--- config.mk ---
export PLATFORM = asap7
export DESIGN_NAME = multicycle_controller_flat
export DESIGN_NICKNAME = d
export VERILOG_FILES = /design/src/rtl/multicycle_controller_pkg.sv /design/src/rtl/multicycle_controller_if.sv /design/src/rtl/multicycle_controller.sv /design/src/flat_wrapper.sv
export SDC_FILE = /design/constraint.sdc
export NUM_CORES = 1
export LEC_CHECK = 0
export BUFFER_PORTS_ARGS = -buffer_cell BUFx2_ASAP7_75t_R
export CAP_MARGIN = 25
export CORE_MARGIN = 0.75
export CORE_UTILIZATION = 50
export CORNER = WC
export CTS_BUF_LIST = BUFx4_ASAP7_75t_R
export DETAILED_ROUTE_END_ITERATION = 16
export PLACE_DENSITY = 0.76
export SYNTH_ARGS = -nofsm -noshare
export SYNTH_HDL_FRONTEND = slang
export SYNTH_SLANG_ARGS = --single-unit
--- constraint.sdc ---
# times in ps, capacitances in fF
create_clock -name clk -period 650 [get_ports clk]
set_input_delay 97.5 -clock clk [delete_from_list [all_inputs] [get_ports clk]]
set_output_delay 97.5 -clock clk [all_outputs]
set_load 3 [all_outputs]
--- src/rtl/multicycle_controller_pkg.sv ---
// Shared types for the multicycle CPU controller: state encoding, opcodes,
// ALU operand/op selects and the bundle of control lines driven each state.
package multicycle_controller_pkg;

    typedef enum logic [3:0] {
        FETCH     = 4'd0,
        DECODE    = 4'd1,
        MEM_ADDR  = 4'd2,
        MEM_LOAD  = 4'd3,
        WB_MEM    = 4'd4,
        MEM_STORE = 4'd5,
        EXEC_R    = 4'd6,
        EXEC_I    = 4'd7,
        WB_ALU    = 4'd8,
        BRANCH    = 4'd9,
        HALT      = 4'd10
    } state_t;

    localparam logic [6:0] OPC_LOAD   = 7'b0000011;
    localparam logic [6:0] OPC_STORE  = 7'b0100011;
    localparam logic [6:0] OPC_OP     = 7'b0110011;
    localparam logic [6:0] OPC_OP_IMM = 7'b0010011;
    localparam logic [6:0] OPC_BRANCH = 7'b1100011;

    typedef enum logic [1:0] {
        SRCB_REG     = 2'b00,
        SRCB_FOUR    = 2'b01,
        SRCB_IMM     = 2'b10,
        SRCB_IMM_SH1 = 2'b11
    } alu_src_b_t;

    typedef enum logic [1:0] {
        ALU_ADD   = 2'b00,
        ALU_SUB   = 2'b01,
        ALU_FUNCT = 2'b10
    } alu_op_t;

    typedef struct packed {
        logic       pc_write;
        logic       pc_write_cond;
        logic       iord;
        logic       mem_read;
        logic       mem_write;
        logic       ir_write;
        logic       mem_to_reg;
        logic       reg_write;
        logic       alu_src_a;
        logic       pc_source;
        logic       halt;
        alu_src_b_t alu_src_b;
        alu_op_t    alu_op;
    } ctrl_t;

    localparam ctrl_t CTRL_IDLE = '{
        pc_write:      1'b0,
        pc_write_cond: 1'b0,
        iord:          1'b0,
        mem_read:      1'b0,
        mem_write:     1'b0,
        ir_write:      1'b0,
        mem_to_reg:    1'b0,
        reg_write:     1'b0,
        alu_src_a:     1'b0,
        pc_source:     1'b0,
        halt:          1'b0,
        alu_src_b:     SRCB_REG,
        alu_op:        ALU_ADD
    };

endpackage

--- src/rtl/multicycle_controller_if.sv ---
// Controller <-> datapath bundle: status in, control lines and debug state out.
interface multicycle_controller_if #(parameter int CNT_W = 32);
    import multicycle_controller_pkg::*;

    logic [6:0]       opcode;
    logic             alu_zero;
    logic             mem_ready;
    logic             pc_write;
    logic             pc_write_cond;
    logic             iord;
    logic             mem_read;
    logic             mem_write;
    logic             ir_write;
    logic             mem_to_reg;
    logic             reg_write;
    logic             alu_src_a;
    logic             pc_source;
    logic             halt;
    alu_src_b_t       alu_src_b;
    alu_op_t          alu_op;
    state_t           state;
    logic [CNT_W-1:0] retired;

    modport master (
        input  opcode, alu_zero, mem_ready,
        output pc_write, pc_write_cond, iord, mem_read, mem_write, ir_write,
               mem_to_reg, reg_write, alu_src_a, pc_source, halt,
               alu_src_b, alu_op, state, retired
    );

    modport slave (
        output opcode, alu_zero, mem_ready,
        input  pc_write, pc_write_cond, iord, mem_read, mem_write, ir_write,
               mem_to_reg, reg_write, alu_src_a, pc_source, halt,
               alu_src_b, alu_op, state, retired
    );

endinterface

--- src/rtl/multicycle_controller.sv ---
// Multicycle CPU control FSM with a retired-instruction counter. Only ir_write
// and pc_write depend on mem_ready directly; every other output is Moore.
module multicycle_controller
    import multicycle_controller_pkg::*;
#(
    parameter int CNT_W = 32
) (
    input  logic                    clk,
    input  logic                    reset,
    multicycle_controller_if.master bus
);

    state_t           state_q;
    state_t           state_d;
    logic             retire;
    logic [CNT_W-1:0] retired_q;
    ctrl_t            ctrl;

    // The datapath qualifies branches with alu_zero, so the controller never reads it.
    logic unused_alu_zero;
    assign unused_alu_zero = bus.alu_zero;

    // NOTE: state registers use non-blocking assignments so every flop samples
    // the pre-edge values regardless of process ordering.
    always_ff @(posedge clk or posedge reset) begin
        if (reset) state_q <= FETCH;
        else       state_q <= state_d;
    end

    always_ff @(posedge clk or posedge reset) begin
        if (reset)       retired_q <= '0;
        else if (retire) retired_q <= retired_q + CNT_W'(1);
    end

    // NOTE: every combinational output gets a default before the case so no
    // path leaves it unassigned and no latch is inferred.
    always_comb begin
        state_d = state_q;
        retire  = 1'b0;
        case (state_q)
            FETCH:     if (bus.mem_ready) state_d = DECODE;
            DECODE: begin
                case (bus.opcode)
                    OPC_LOAD, OPC_STORE: state_d = MEM_ADDR;
                    OPC_OP:              state_d = EXEC_R;
                    OPC_OP_IMM:          state_d = EXEC_I;
                    OPC_BRANCH:          state_d = BRANCH;
                    default:             state_d = HALT;
                endcase
            end
            MEM_ADDR:  state_d = (bus.opcode == OPC_LOAD) ? MEM_LOAD : MEM_STORE;
            MEM_LOAD:  if (bus.mem_ready) state_d = WB_MEM;
            WB_MEM: begin
                state_d = FETCH;
                retire  = 1'b1;
            end
            MEM_STORE: begin
                if (bus.mem_ready) begin
                    state_d = FETCH;
                    retire  = 1'b1;
                end
            end
            EXEC_R, EXEC_I: state_d = WB_ALU;
            WB_ALU, BRANCH: begin
                state_d = FETCH;
                retire  = 1'b1;
            end
            HALT:      state_d = HALT;
            default:   state_d = FETCH;
        endcase
    end

    always_comb begin
        ctrl = CTRL_IDLE;
        case (state_q)
            FETCH: begin
                ctrl.mem_read  = 1'b1;
                ctrl.alu_src_b = SRCB_FOUR;
                ctrl.ir_write  = bus.mem_ready;
                ctrl.pc_write  = bus.mem_ready;
            end
            DECODE:    ctrl.alu_src_b = SRCB_IMM_SH1;
            MEM_ADDR: begin
                ctrl.alu_src_a = 1'b1;
                ctrl.alu_src_b = SRCB_IMM;
            end
            MEM_LOAD: begin
                ctrl.mem_read = 1'b1;
                ctrl.iord     = 1'b1;
            end
            WB_MEM: begin
                ctrl.reg_write  = 1'b1;
                ctrl.mem_to_reg = 1'b1;
            end
            MEM_STORE: begin
                ctrl.mem_write = 1'b1;
                ctrl.iord      = 1'b1;
            end
            EXEC_R, EXEC_I: begin
                ctrl.alu_src_a = 1'b1;
                ctrl.alu_src_b = (state_q == EXEC_I) ? SRCB_IMM : SRCB_REG;
                ctrl.alu_op    = ALU_FUNCT;
            end
            WB_ALU:    ctrl.reg_write = 1'b1;
            BRANCH: begin
                ctrl.alu_src_a     = 1'b1;
                ctrl.alu_op        = ALU_SUB;
                ctrl.pc_write_cond = 1'b1;
                ctrl.pc_source     = 1'b1;
            end
            HALT:      ctrl.halt = 1'b1;
            default:   ctrl = CTRL_IDLE;
        endcase
    end

    assign bus.pc_write      = ctrl.pc_write;
    assign bus.pc_write_cond = ctrl.pc_write_cond;
    assign bus.iord          = ctrl.iord;
    assign bus.mem_read      = ctrl.mem_read;
    assign bus.mem_write     = ctrl.mem_write;
    assign bus.ir_write      = ctrl.ir_write;
    assign bus.mem_to_reg    = ctrl.mem_to_reg;
    assign bus.reg_write     = ctrl.reg_write;
    assign bus.alu_src_a     = ctrl.alu_src_a;
    assign bus.pc_source     = ctrl.pc_source;
    assign bus.halt          = ctrl.halt;
    assign bus.alu_src_b     = ctrl.alu_src_b;
    assign bus.alu_op        = ctrl.alu_op;
    assign bus.state         = state_q;
    assign bus.retired       = retired_q;

endmodule

--- src/flat_wrapper.sv ---
// flat-port wrapper written by rule: the top's interface ports become plain ports
module multicycle_controller_flat import multicycle_controller_pkg::*;
#(
    parameter int CNT_W = 32
)
  (clk, reset, bus_opcode, bus_alu_zero, bus_mem_ready, bus_pc_write, bus_pc_write_cond, bus_iord, bus_mem_read, bus_mem_write, bus_ir_write, bus_mem_to_reg, bus_reg_write, bus_alu_src_a, bus_pc_source, bus_halt, bus_alu_src_b, bus_alu_op, bus_state, bus_retired);
  multicycle_controller_if #(.CNT_W(CNT_W)) bus_i ();
  input  logic clk;
  input  logic reset;
  input wire logic [$bits(bus_i.opcode)-1:0] bus_opcode;
  input wire logic [$bits(bus_i.alu_zero)-1:0] bus_alu_zero;
  input wire logic [$bits(bus_i.mem_ready)-1:0] bus_mem_ready;
  output wire logic [$bits(bus_i.pc_write)-1:0] bus_pc_write;
  output wire logic [$bits(bus_i.pc_write_cond)-1:0] bus_pc_write_cond;
  output wire logic [$bits(bus_i.iord)-1:0] bus_iord;
  output wire logic [$bits(bus_i.mem_read)-1:0] bus_mem_read;
  output wire logic [$bits(bus_i.mem_write)-1:0] bus_mem_write;
  output wire logic [$bits(bus_i.ir_write)-1:0] bus_ir_write;
  output wire logic [$bits(bus_i.mem_to_reg)-1:0] bus_mem_to_reg;
  output wire logic [$bits(bus_i.reg_write)-1:0] bus_reg_write;
  output wire logic [$bits(bus_i.alu_src_a)-1:0] bus_alu_src_a;
  output wire logic [$bits(bus_i.pc_source)-1:0] bus_pc_source;
  output wire logic [$bits(bus_i.halt)-1:0] bus_halt;
  output wire logic [$bits(bus_i.alu_src_b)-1:0] bus_alu_src_b;
  output wire logic [$bits(bus_i.alu_op)-1:0] bus_alu_op;
  output wire logic [$bits(bus_i.state)-1:0] bus_state;
  output wire logic [$bits(bus_i.retired)-1:0] bus_retired;
  assign bus_i.opcode = bus_opcode;
  assign bus_i.alu_zero = bus_alu_zero;
  assign bus_i.mem_ready = bus_mem_ready;
  assign bus_pc_write = bus_i.pc_write;
  assign bus_pc_write_cond = bus_i.pc_write_cond;
  assign bus_iord = bus_i.iord;
  assign bus_mem_read = bus_i.mem_read;
  assign bus_mem_write = bus_i.mem_write;
  assign bus_ir_write = bus_i.ir_write;
  assign bus_mem_to_reg = bus_i.mem_to_reg;
  assign bus_reg_write = bus_i.reg_write;
  assign bus_alu_src_a = bus_i.alu_src_a;
  assign bus_pc_source = bus_i.pc_source;
  assign bus_halt = bus_i.halt;
  assign bus_alu_src_b = bus_i.alu_src_b;
  assign bus_alu_op = bus_i.alu_op;
  assign bus_state = bus_i.state;
  assign bus_retired = bus_i.retired;
  multicycle_controller #(.CNT_W(CNT_W)) u_core (.clk(clk), .reset(reset), .bus(bus_i));
endmodule
==> results of run 1 <==
==> critical path: stages (launching register included) <==
cell and delay [ps]:
DFFASRHQNx1 144, INVx1 60, AND2x2 52, AND2x2 37
AO21x1 34, BUFx2 37
==> cells in the mapped netlist, drive strengths merged <==
cell type,instances
NAND2,3
OA211,6
OAI21,5
NOR2,8
NOR3,5
TIEHI,1
BUF,15
AO221,1
OR5,2
OA22,1
XOR2,1
OR4,8
AO32,1
OR3,10
AND2,8
AOI22,1
OR2,4
AND5,8
AO21,3
DFFASRHQN,36
OA21,5
XNOR2,29
AND4,13
INV,42
AOI21,3
AND3,15
==> power by group <==
group / switching [uW] / internal (uW) / leakage, uW
sequential: 13.5 / 54.8 / 0.0987
clock: 15.7 / 13.3 / 0.0106
combinational: 55.7 / 46.9 / 0.342
==> registers in the layout, summed over array words and instances (netlist names) <==
register,count
u_core.bus.retired,32
u_core.bus.state,4
==> cell usage in the layout (no fill, tap or decap), types with 7 or more instances in the layout <==
| master | synthesis | final |
|---|---|---|
| AND5x1 | 7 | 7 |
| DFFASRHQNx1 | 36 | 36 |
| AND4x1 | 9 | 9 |
| AND3x1 | 13 | 13 |
| XNOR2x1 | 14 | 14 |
| NOR2x1 | 8 | 8 |
| BUFx2 | 10 | 61 |
| TIEHIx1 | 1 | 36 |
| OR3x1 | 10 | 10 |
| AND2x2 | 7 | 7 |
| XNOR2x2 | 15 | 15 |
| INVx1 | 38 | 37 |
==> through the flow <==
step,util (%),area (um^2)
finish,61.5,40.9
global route,61.5,40.9
CTS,61.5,40.9
detailed placement,60.5,40.2
global placement,60.5,40.2
floorplan,-,35.3
==> how the worst max path moves through the flow <==
stage,to,depth (start not counted),slack [ps],from
floorplan,bus_alu_src_a,5,222,u_core.bus.state[0]
global placement,u_core.bus.retired[26],5,189,u_core.bus.state[3]
detailed placement,u_core.bus.retired[4],4,184,u_core.bus.state[3]
CTS,bus_alu_src_b[1],4,111,u_core.bus.state[1]
global route,bus_alu_src_a,5,93,u_core.bus.state[0]
finish,bus_alu_src_a,5,109,u_core.bus.state[0]
==> cell type report <==
cell class | count | area [um^2]
clock inverter | 1 | 0.0583
fill | 395 | 25.6
sequential | 36 | 13.6
clock buffer | 6 | 0.612
tie | 36 | 1.57
inverter | 42 | 1.92
timing repair buffer | 61 | 4.45
multi-input combinational | 140 | 16.9
tap | 60 | 1.75
==> logic make-up after synthesis <==
family / Yosys count
buffers and inverters: 57
xor gates and xnor gates: 30
DFF: 36
AOI/OAI and AO/OA: 26
other: 1
and+or+nand+nor: 84
==> metal layers <==
| layer | global-route usage, % | vias to the layer above | wire [um] |
|---|---|---|---|
| M7 | 0 | - | 0 |
| M6 | 0 | 0 | 0 |
| M5 | 3.18 | 0 | 33 |
| M4 | 2.66 | 49 | 43 |
| M3 | 16.0 | 134 | 304 |
| M2 | 16.6 | 1263 | 207 |
| M1 | - | 902 | - |
==> results_dict.tcl, run 1 <==
set metrics [dict create \
    die_w_um 9.72 \
    r2r-start "u_core.bus.state[3]" \
    core_um2 66.5 \
    yosysUniqueCellTypes 39 \
    first_global_vias 2280 \
    synth_top_cell_area_share_pct 40.4 \
    setup_tns_ps 0 \
    hpwl_um 456 \
    peakVddDrop_v 0.00143 \
    maxSlewHeadroom_pct 26.0 \
    cts_tree "built" \
    final_hold_viol_count 0 \
    leakagePower_uw 0.451 \
    whs_ps 77.2 \
    cts.sinks 36 \
    path_class "flip-flop to primary output" \
    power_density_nw_per_um2 4900 \
    cp-start-kind "flip-flop" \
    die_h_um 9.72 \
    grt_max_degree 37 \
    hold_class "input pin to async pin" \
    cp.required_ps 553 \
    postSynthAreaPerCell_um2 0.144 \
    grt-ovfl-total 0 \
    dp_slack_ps 184 \
    synth.cell_area_um2 33.8 \
    period_needed_ps 541 \
    seq_area_frac_synth_pct 40.4 \
    h-tree-depth 2 \
    fin_cells 382 \
    drtIter0Drc 34 \
    cts_setup_buffers 0 \
    syn_to_final_growth_pct 21.1 \
    synthXorXnorAreaFrac_pct 14.9 \
    synthTopCellsByArea "DFFASRHQNx1, XNOR2x1, XNOR2x2" \
    clockBufferDepth 2 \
    worst-slew-pin-transition_ps 237 \
    place.gp.congestion 0.545 \
    cts_buffers 5 \
    status "complete, no violations" \
    die-area_um2 94.4 \
    total_power_uw 200 \
    synthAdderAreaFrac_pct 0 \
    maxCapViolCount 0 \
    setup_ws_ps 109 \
    path_clk_slew_ps 32 \
    ctsHoldBuffers 0 \
    synth-simple-area-share_pct 26.3 \
    postRouteWirelength_um 588 \
    grt_setup_unrepaired "false" \
    netlist_instances 234 \
    drive_above_1_share_pct 38.2 \
    ys_warn_count 1 \
    nNetsFinal 333 \
    clkLatencyLatePin_ps 79 \
    fp-row-count 30 \
    fmax_ghz 1.85 \
    port_buffers 60 \
    fin_crit_sh_pct 83.3 \
    synth_comb_area_leader "simple AND/OR/NAND/NOR gates" \
    drcViolationCount 0 \
    postCtsResizedCells 0 \
    rr_worst_depth 5 \
    cts-root-buf "BUFx4" \
    ys_ff_latch 36 \
    dr_total_vias 2348 \
    end_kind "primary output" \
    grt_pass1_wl_um 990 \
    fin_skew_ps 5.04 \
    drt_pass1_iterations 4 \
    wire_per_inst_um 1.54 \
    slew_viol_final 0 \
    initial_core_util_pct 50.8 \
    grt_use_total_pct 7.88 \
    io_pins 62 \
    synth_area_leader_cell "DFFASRHQNx1" \
    crit_arrival_ps 444 \
    placedCellCount 375 \
    r2r-end "u_core.bus.retired[26]" \
    diodes 0 \
    cp_max_fo 12 \
    synth_compound_area_share_pct 8.77 \
    setup_viol 0 \
    viasPerCell 6.15 \
    ff2ff_setup_slack_ps 181 \
    ant_nets 0 \
]
No activity file was read; power rests on OpenSTA's default activity.
==> run 2: changes to the inputs <==
Settings changed: ABC_AREA set to 1, PLACE_DENSITY 0.76 to 0.74.
Clock period 650 ps to 560 ps, I/O delays scaled along.
==> run 2 against run 1 <==
  * Combinational power up 67%
  * Final cell count increased by 26%
  * Global-route usage increased by 0.19 points
  * Synthesized cell count increased by 37%
  * Sequential share of layout area decreased by 5.6 points
  * Cell area up 20%
  * Clock skew grew 0.29 ps
  * Register-to-register slack got worse by 110 ps
  * First-iteration DRC count grew 24%
  * Power up 46%
  * Synthesized area is 22% higher
  * Sequential power grew 29%
  * Critical path type unchanged
  * Largest cell class unchanged
==> results_dict.tcl, run 2 <==
set metrics [dict create \
    io_pins 62 \
    wl_m2_um 271 \
    synthTopCellsByArea "DFFASRHQNx1, NOR2x1, NAND2x1" \
    cp.required_ps 476 \
    synth_common_cells "NOR2x1, NAND2x1, INVx1, DFFASRHQNx1, XOR2x2" \
    path_clk_slew_ps 33 \
    grt_use_total_pct 8.07 \
    syn_to_final_growth_pct 18.7 \
    wl_m3_um 356 \
    power_density_nw_per_um2 5980 \
    final_hold_viol_count 0 \
    grt_max_degree 37 \
    ff2ff_setup_slack_ps 69 \
    synth_top_cell_area_share_pct 33.0 \
    setup_viol 0 \
    grt-ovfl-total 0 \
    slowest_delay_ps 128 \
    cpLargestDelayFamily "simple AND/OR/NAND/NOR gates" \
    async_reset_ff_share_pct 100 \
    worst-path-buf-inv 1 \
    grtUsagem2_pct 18.5 \
    netlist_instances 320 \
    busiest_layer "M2" \
    fin_crit_sh_pct 96.9 \
    hold_class "input pin to async pin" \
    mostFrequentLayoutCells "BUFx2, NOR2x1, NAND2x1, INVx1" \
    seq_area_frac_synth_pct 33.0 \
    wl_m4_um 49 \
    postSynthAreaPerCell_um2 0.129 \
    cts_tree "built" \
    synth.most_common_cell "NOR2x1" \
    worst-slew-pin-transition_ps 245 \
    cts.sinks 36 \
    drt_pass1_iterations 3 \
    seqPwrFrac_pct 30.2 \
    die-area_um2 112 \
    yosysUniqueCellTypes 27 \
    ctsHoldBuffers 0 \
    maxSlewHeadroom_pct 23.5 \
    fin_cells 482 \
    pwr-share-comb_pct 58.7 \
    die_w_um 10.6 \
    postRouteWirelength_um 707 \
    drtIter0Drc 42 \
    cts_setup_buffers 0 \
    hpwl_um 588 \
    place.gp.congestion 0.559 \
    synth-main-ff-cell "DFFASRHQNx1" \
    grt_pass1_wl_mm 1.18 \
    total_power_uw 293 \
    cts_buffers 5 \
    maxCapViolCount 0 \
    viasPerCell 5.78 \
    diodes 0 \
    end_kind "primary output" \
    largest_register_ffs 32 \
    period_needed_ps 543 \
    die_h_um 10.6 \
    ys_warn_count 1 \
    h-tree-depth 2 \
    drive_above_1_share_pct 30.8 \
    clockBufferDepth 2 \
    clkLatencyLatePin_ps 78 \
    cp_max_fo 5 \
    n_fill_cell 468 \
    peakVddDrop_v 0.00157 \
    power.share.clock_pct 11.0 \
    crit_arrival_ps 459 \
    slew_viol_final 0 \
    placedCellCount 475 \
    cp_slowest_cell "DFFASRHQNx1" \
    setup_ws_ps 17.3 \
    path_cells "NAND2x1 > NOR2x1 > AND2x2 > OR3x1 > BUFx2" \
    initial_core_util_pct 51.2 \
    nNetsFinal 427 \
    switching_share_pct 49.4 \
    status "complete, no violations" \
    synth.cell_area_um2 41.3 \
    cts-root-buf "BUFx4" \
    m3_usage_pct 16.6 \
    dr_total_vias 2786 \
    setup_tns_ps 0 \
    port_buffers 60 \
    layout_commonest_cell "BUFx2" \
    ys_ff_latch 36 \
    core_um2 80.8 \
    fin_skew_ps 5.32 \
    leakagePower_uw 0.515 \
    fmax_ghz 1.84 \
    utilization_pct 60.7 \
    internal_power_uw 148 \
    first_global_vias 2745 \
    fp-row-count 33 \
    power_switching_uw 145 \
    drcViolationCount 0 \
    wire_per_inst_um 1.47 \
    synth_area_leader_cell "DFFASRHQNx1" \
    path_class "flip-flop to primary output" \
    ant_nets 0 \
    postCtsResizedCells 0 \
    cp-start-kind "flip-flop" \
    dp_slack_ps 77.5 \
    grt_setup_unrepaired "false" \
    use_m4_pct 2.00 \
]
[run 2: changes by cell type in the layout (fill, tap and decap cells not counted), sizes merged, moves of 6 or more]
cell,delta
NAND2,+61
AND4,-13
AND3,-10
INV,+14
XNOR2,-29
AND5,-8
OAI21,+11
OR3,-7
OR4,-8
NAND3,+9
NOR2,+54
OA211,-6
XOR2,+26
[run 2: power groups by stage]
stage	clock, uW	sequential [uW]	combinational [uW]
finish	32.4	88.7	172
global route	34.8	90.0	181
CTS	33.3	88.7	174
detailed placement	0	90.1	173
global placement	0	89.7	172
floorplan	0	85.0	151
[run 2: final timing paths]
path,from,endpoint,depth (start not counted)
setup / recovery,u_core.bus.state[3],bus_alu_src_a,5
hold / removal,reset,u_core.bus.retired[9],2
setup reg to reg,u_core.bus.state[1],u_core.bus.retired[4],8
hold reg to reg,u_core.bus.retired[8],u_core.bus.retired[8],1
max in group asynchronous,reset,u_core.bus.retired[22],2
min in group clk,bus_opcode[4],u_core.bus.state[2],5
[run 2: per-stage QoR]
stage	hold slack [ps]	area (um^2)
floorplan	100	42.9
global placement	105	48.4
detailed placement	108	48.4
CTS	66.2	49.1
global route	69.3	49.1
finish	64.2	49.1
[run 2: worst reg2reg max path: stages, from the launching register on]
cell	delay, ps
DFFASRHQNx1	131
BUFx2	62
NAND2x2	32
NOR2x2	28
NAND2x2	49
NAND2x2	35
BUFx3	52
NAND2x1	33
XOR2x1	35
[run 2: metal layers]
metal / part of all wire (%) / up-vias
M2: 38 / 1494
M6: 0 / 0
M3: 50 / 142
M7: 0 / -
M1: - / 1110
M5: 4.1 / 0
M4: 6.9 / 40
[run 2: logic make-up after synthesis]
kind of cell / after synthesis / synth area share (%)
buf+inv: 64 / 8.82
flops: 36 / 33.0
other cells: 1 / 0.106
simple gates: 155 / 37.1
compound gates: 37 / 10.4
xor+xnor: 27 / 10.6
[run 2: area by class of cell]
type                            count  area, um^2  area share, %
Timing Repair Buffer               63        4.61           9.39
Clock buffer                        5       0.510           1.04
Tie cell                           36        1.57           3.21
Tap cell                           66        1.92           3.92
Sequential cell                    36        13.6           27.8
Inverter                           55        2.67           5.44
Clock inverter                      2       0.117          0.238
Multi-Input combinational cell    219        24.0           48.9
==> run 3: changes to the inputs <==
Settings changed: MAX_ROUTING_LAYER set to M5.
==> run 3 against run 2 <==
  * Combinational power hardly changed
  * Global-route usage is 2.6 points higher
  * Flip-flop and latch count stayed put
  * Fmax hardly changed
==> results_dict.tcl, run 3 (same netlist as run 2, synthesis figures left out) <==
set metrics [dict create \
    status "complete, no violations" \
    nNetsFinal 427 \
    first_global_vias 2786 \
    peakVddDrop_v 0.00161 \
    cp-start-kind "flip-flop" \
    fin_skew_ps 4.65 \
    slew_viol_final 0 \
    clkLatencyLatePin_ps 80 \
    io_pins 62 \
    maxSlewHeadroom_pct 23.2 \
    die-area_um2 112 \
    core_um2 80.8 \
    port_buffers 60 \
    h-tree-depth 2 \
    leakagePower_uw 0.515 \
    regArea_um2 13.6 \
    hold_class "input pin to async pin" \
    die_h_um 10.6 \
    postRouteWirelength_um 704 \
    worst-slew-pin-transition_ps 246 \
    grt_pass1_wl_mm 1.20 \
    path_class "flip-flop to primary output" \
    grt_max_degree 37 \
    initial_core_util_pct 51.2 \
    cts.sinks 36 \
    wire_per_inst_um 1.46 \
    fp-row-count 33 \
    multi_input_comb_area_um2 24.0 \
    drcViolationCount 0 \
    dr_total_vias 2778 \
    diodes 0 \
    ant_nets 0 \
    clockBufferDepth 2 \
    cts_buffers 5 \
    utilization_pct 60.7 \
    largest_register_ffs 32 \
    cts_setup_buffers 0 \
    grt_setup_unrepaired "false" \
    drive_above_1_share_pct 30.8 \
    setup_viol 0 \
    mostFrequentLayoutCells "BUFx2, NOR2x1, NAND2x1, INVx1" \
    period_needed_ps 543 \
    syn_to_final_growth_pct 18.7 \
    n_fill_cell 477 \
    cts_tree "built" \
    cp_max_fo 5 \
    drtIter0Drc 35 \
    setup_tns_ps 0 \
    maxCapViolCount 0 \
    die_w_um 10.6 \
    grt-ovfl-total 0 \
    fin_crit_sh_pct 97.0 \
    place.gp.congestion 0.618 \
    end_kind "primary output" \
    viasPerCell 5.76 \
    ctsHoldBuffers 0 \
    cp.required_ps 476 \
    fmax_ghz 1.84 \
    crit_arrival_ps 459 \
    rr_worst_depth 9 \
    path_clk_slew_ps 32 \
    cts-root-buf "BUFx4" \
    layout_commonest_cell "BUFx2" \
    power_density_nw_per_um2 5980 \
    grt_use_total_pct 10.6 \
    hpwl_um 588 \
    final_hold_viol_count 0 \
    drt_pass1_iterations 4 \
    postCtsResizedCells 0 \
]
[run 3: cell counts in the layout (fill, tap and decap cells not counted)]
No cell type changed its count.
[run 3: layout make-up]
class                   count  area share, %
inverters                  55           5.44
clock buffers               5           1.04
tie cells                  36           3.21
repair buffers             63           9.39
flip-flops and latches     36           27.8
clock inverters             2          0.238
well taps                  66           3.92
multi-input cells         219           48.9
[run 3: worst max-delay path, cell delays in order, from the launching register on]
cell         delay [ps]
DFFASRHQNx1         130
NAND2x1              71
NOR2x1               50
AND2x2               49
OR3x1                43
BUFx2                37
[run 3: path summary, 6_finish.rpt]
path                                   startpoint                     end  slack [ps]
setup / recovery              u_core.bus.state[3]           bus_alu_src_a          17
hold reg to reg            u_core.bus.retired[10]  u_core.bus.retired[10]         108
setup reg to reg              u_core.bus.state[2]   u_core.bus.retired[4]          74
max in group asynchronous                   reset  u_core.bus.retired[25]         444
min in group clk                    bus_opcode[4]     u_core.bus.state[2]          68
hold / removal                              reset  u_core.bus.retired[10]          64
[run 3: power breakdown]
| group | internal, uW | switching (uW) |
|---|---|---|
| logic | 65.7 | 106 |
| registers | 68.8 | 19.7 |
| clock network | 13.4 | 19.2 |
[run 3: metrics by stage]
stage                     cell area, um^2  hold WS (ps)  power (uW)  instances  setup WS, ps
final                                49.1          64.5         293        482          17.0
after CTS                            49.1          66.0         296        482          14.9
after detailed placement             48.4           108         263        475          78.0
after global placement               48.4           106         261        475          80.6
after floorplan                      42.9           100         236        355          96.2
after global routing                 49.1          67.7         306        482          2.40
[run 3: metal layers]
layer | track usage [%] | wire length [um] | vias to the layer above
M5 | 2.53 | 35 | 0
M1 | - | - | 1109
M4 | 2.25 | 41 | 44
M2 | 18.2 | 282 | 1507
M6 | - | 0 | 0
M7 | - | 0 | -
M3 | 16.9 | 344 | 118
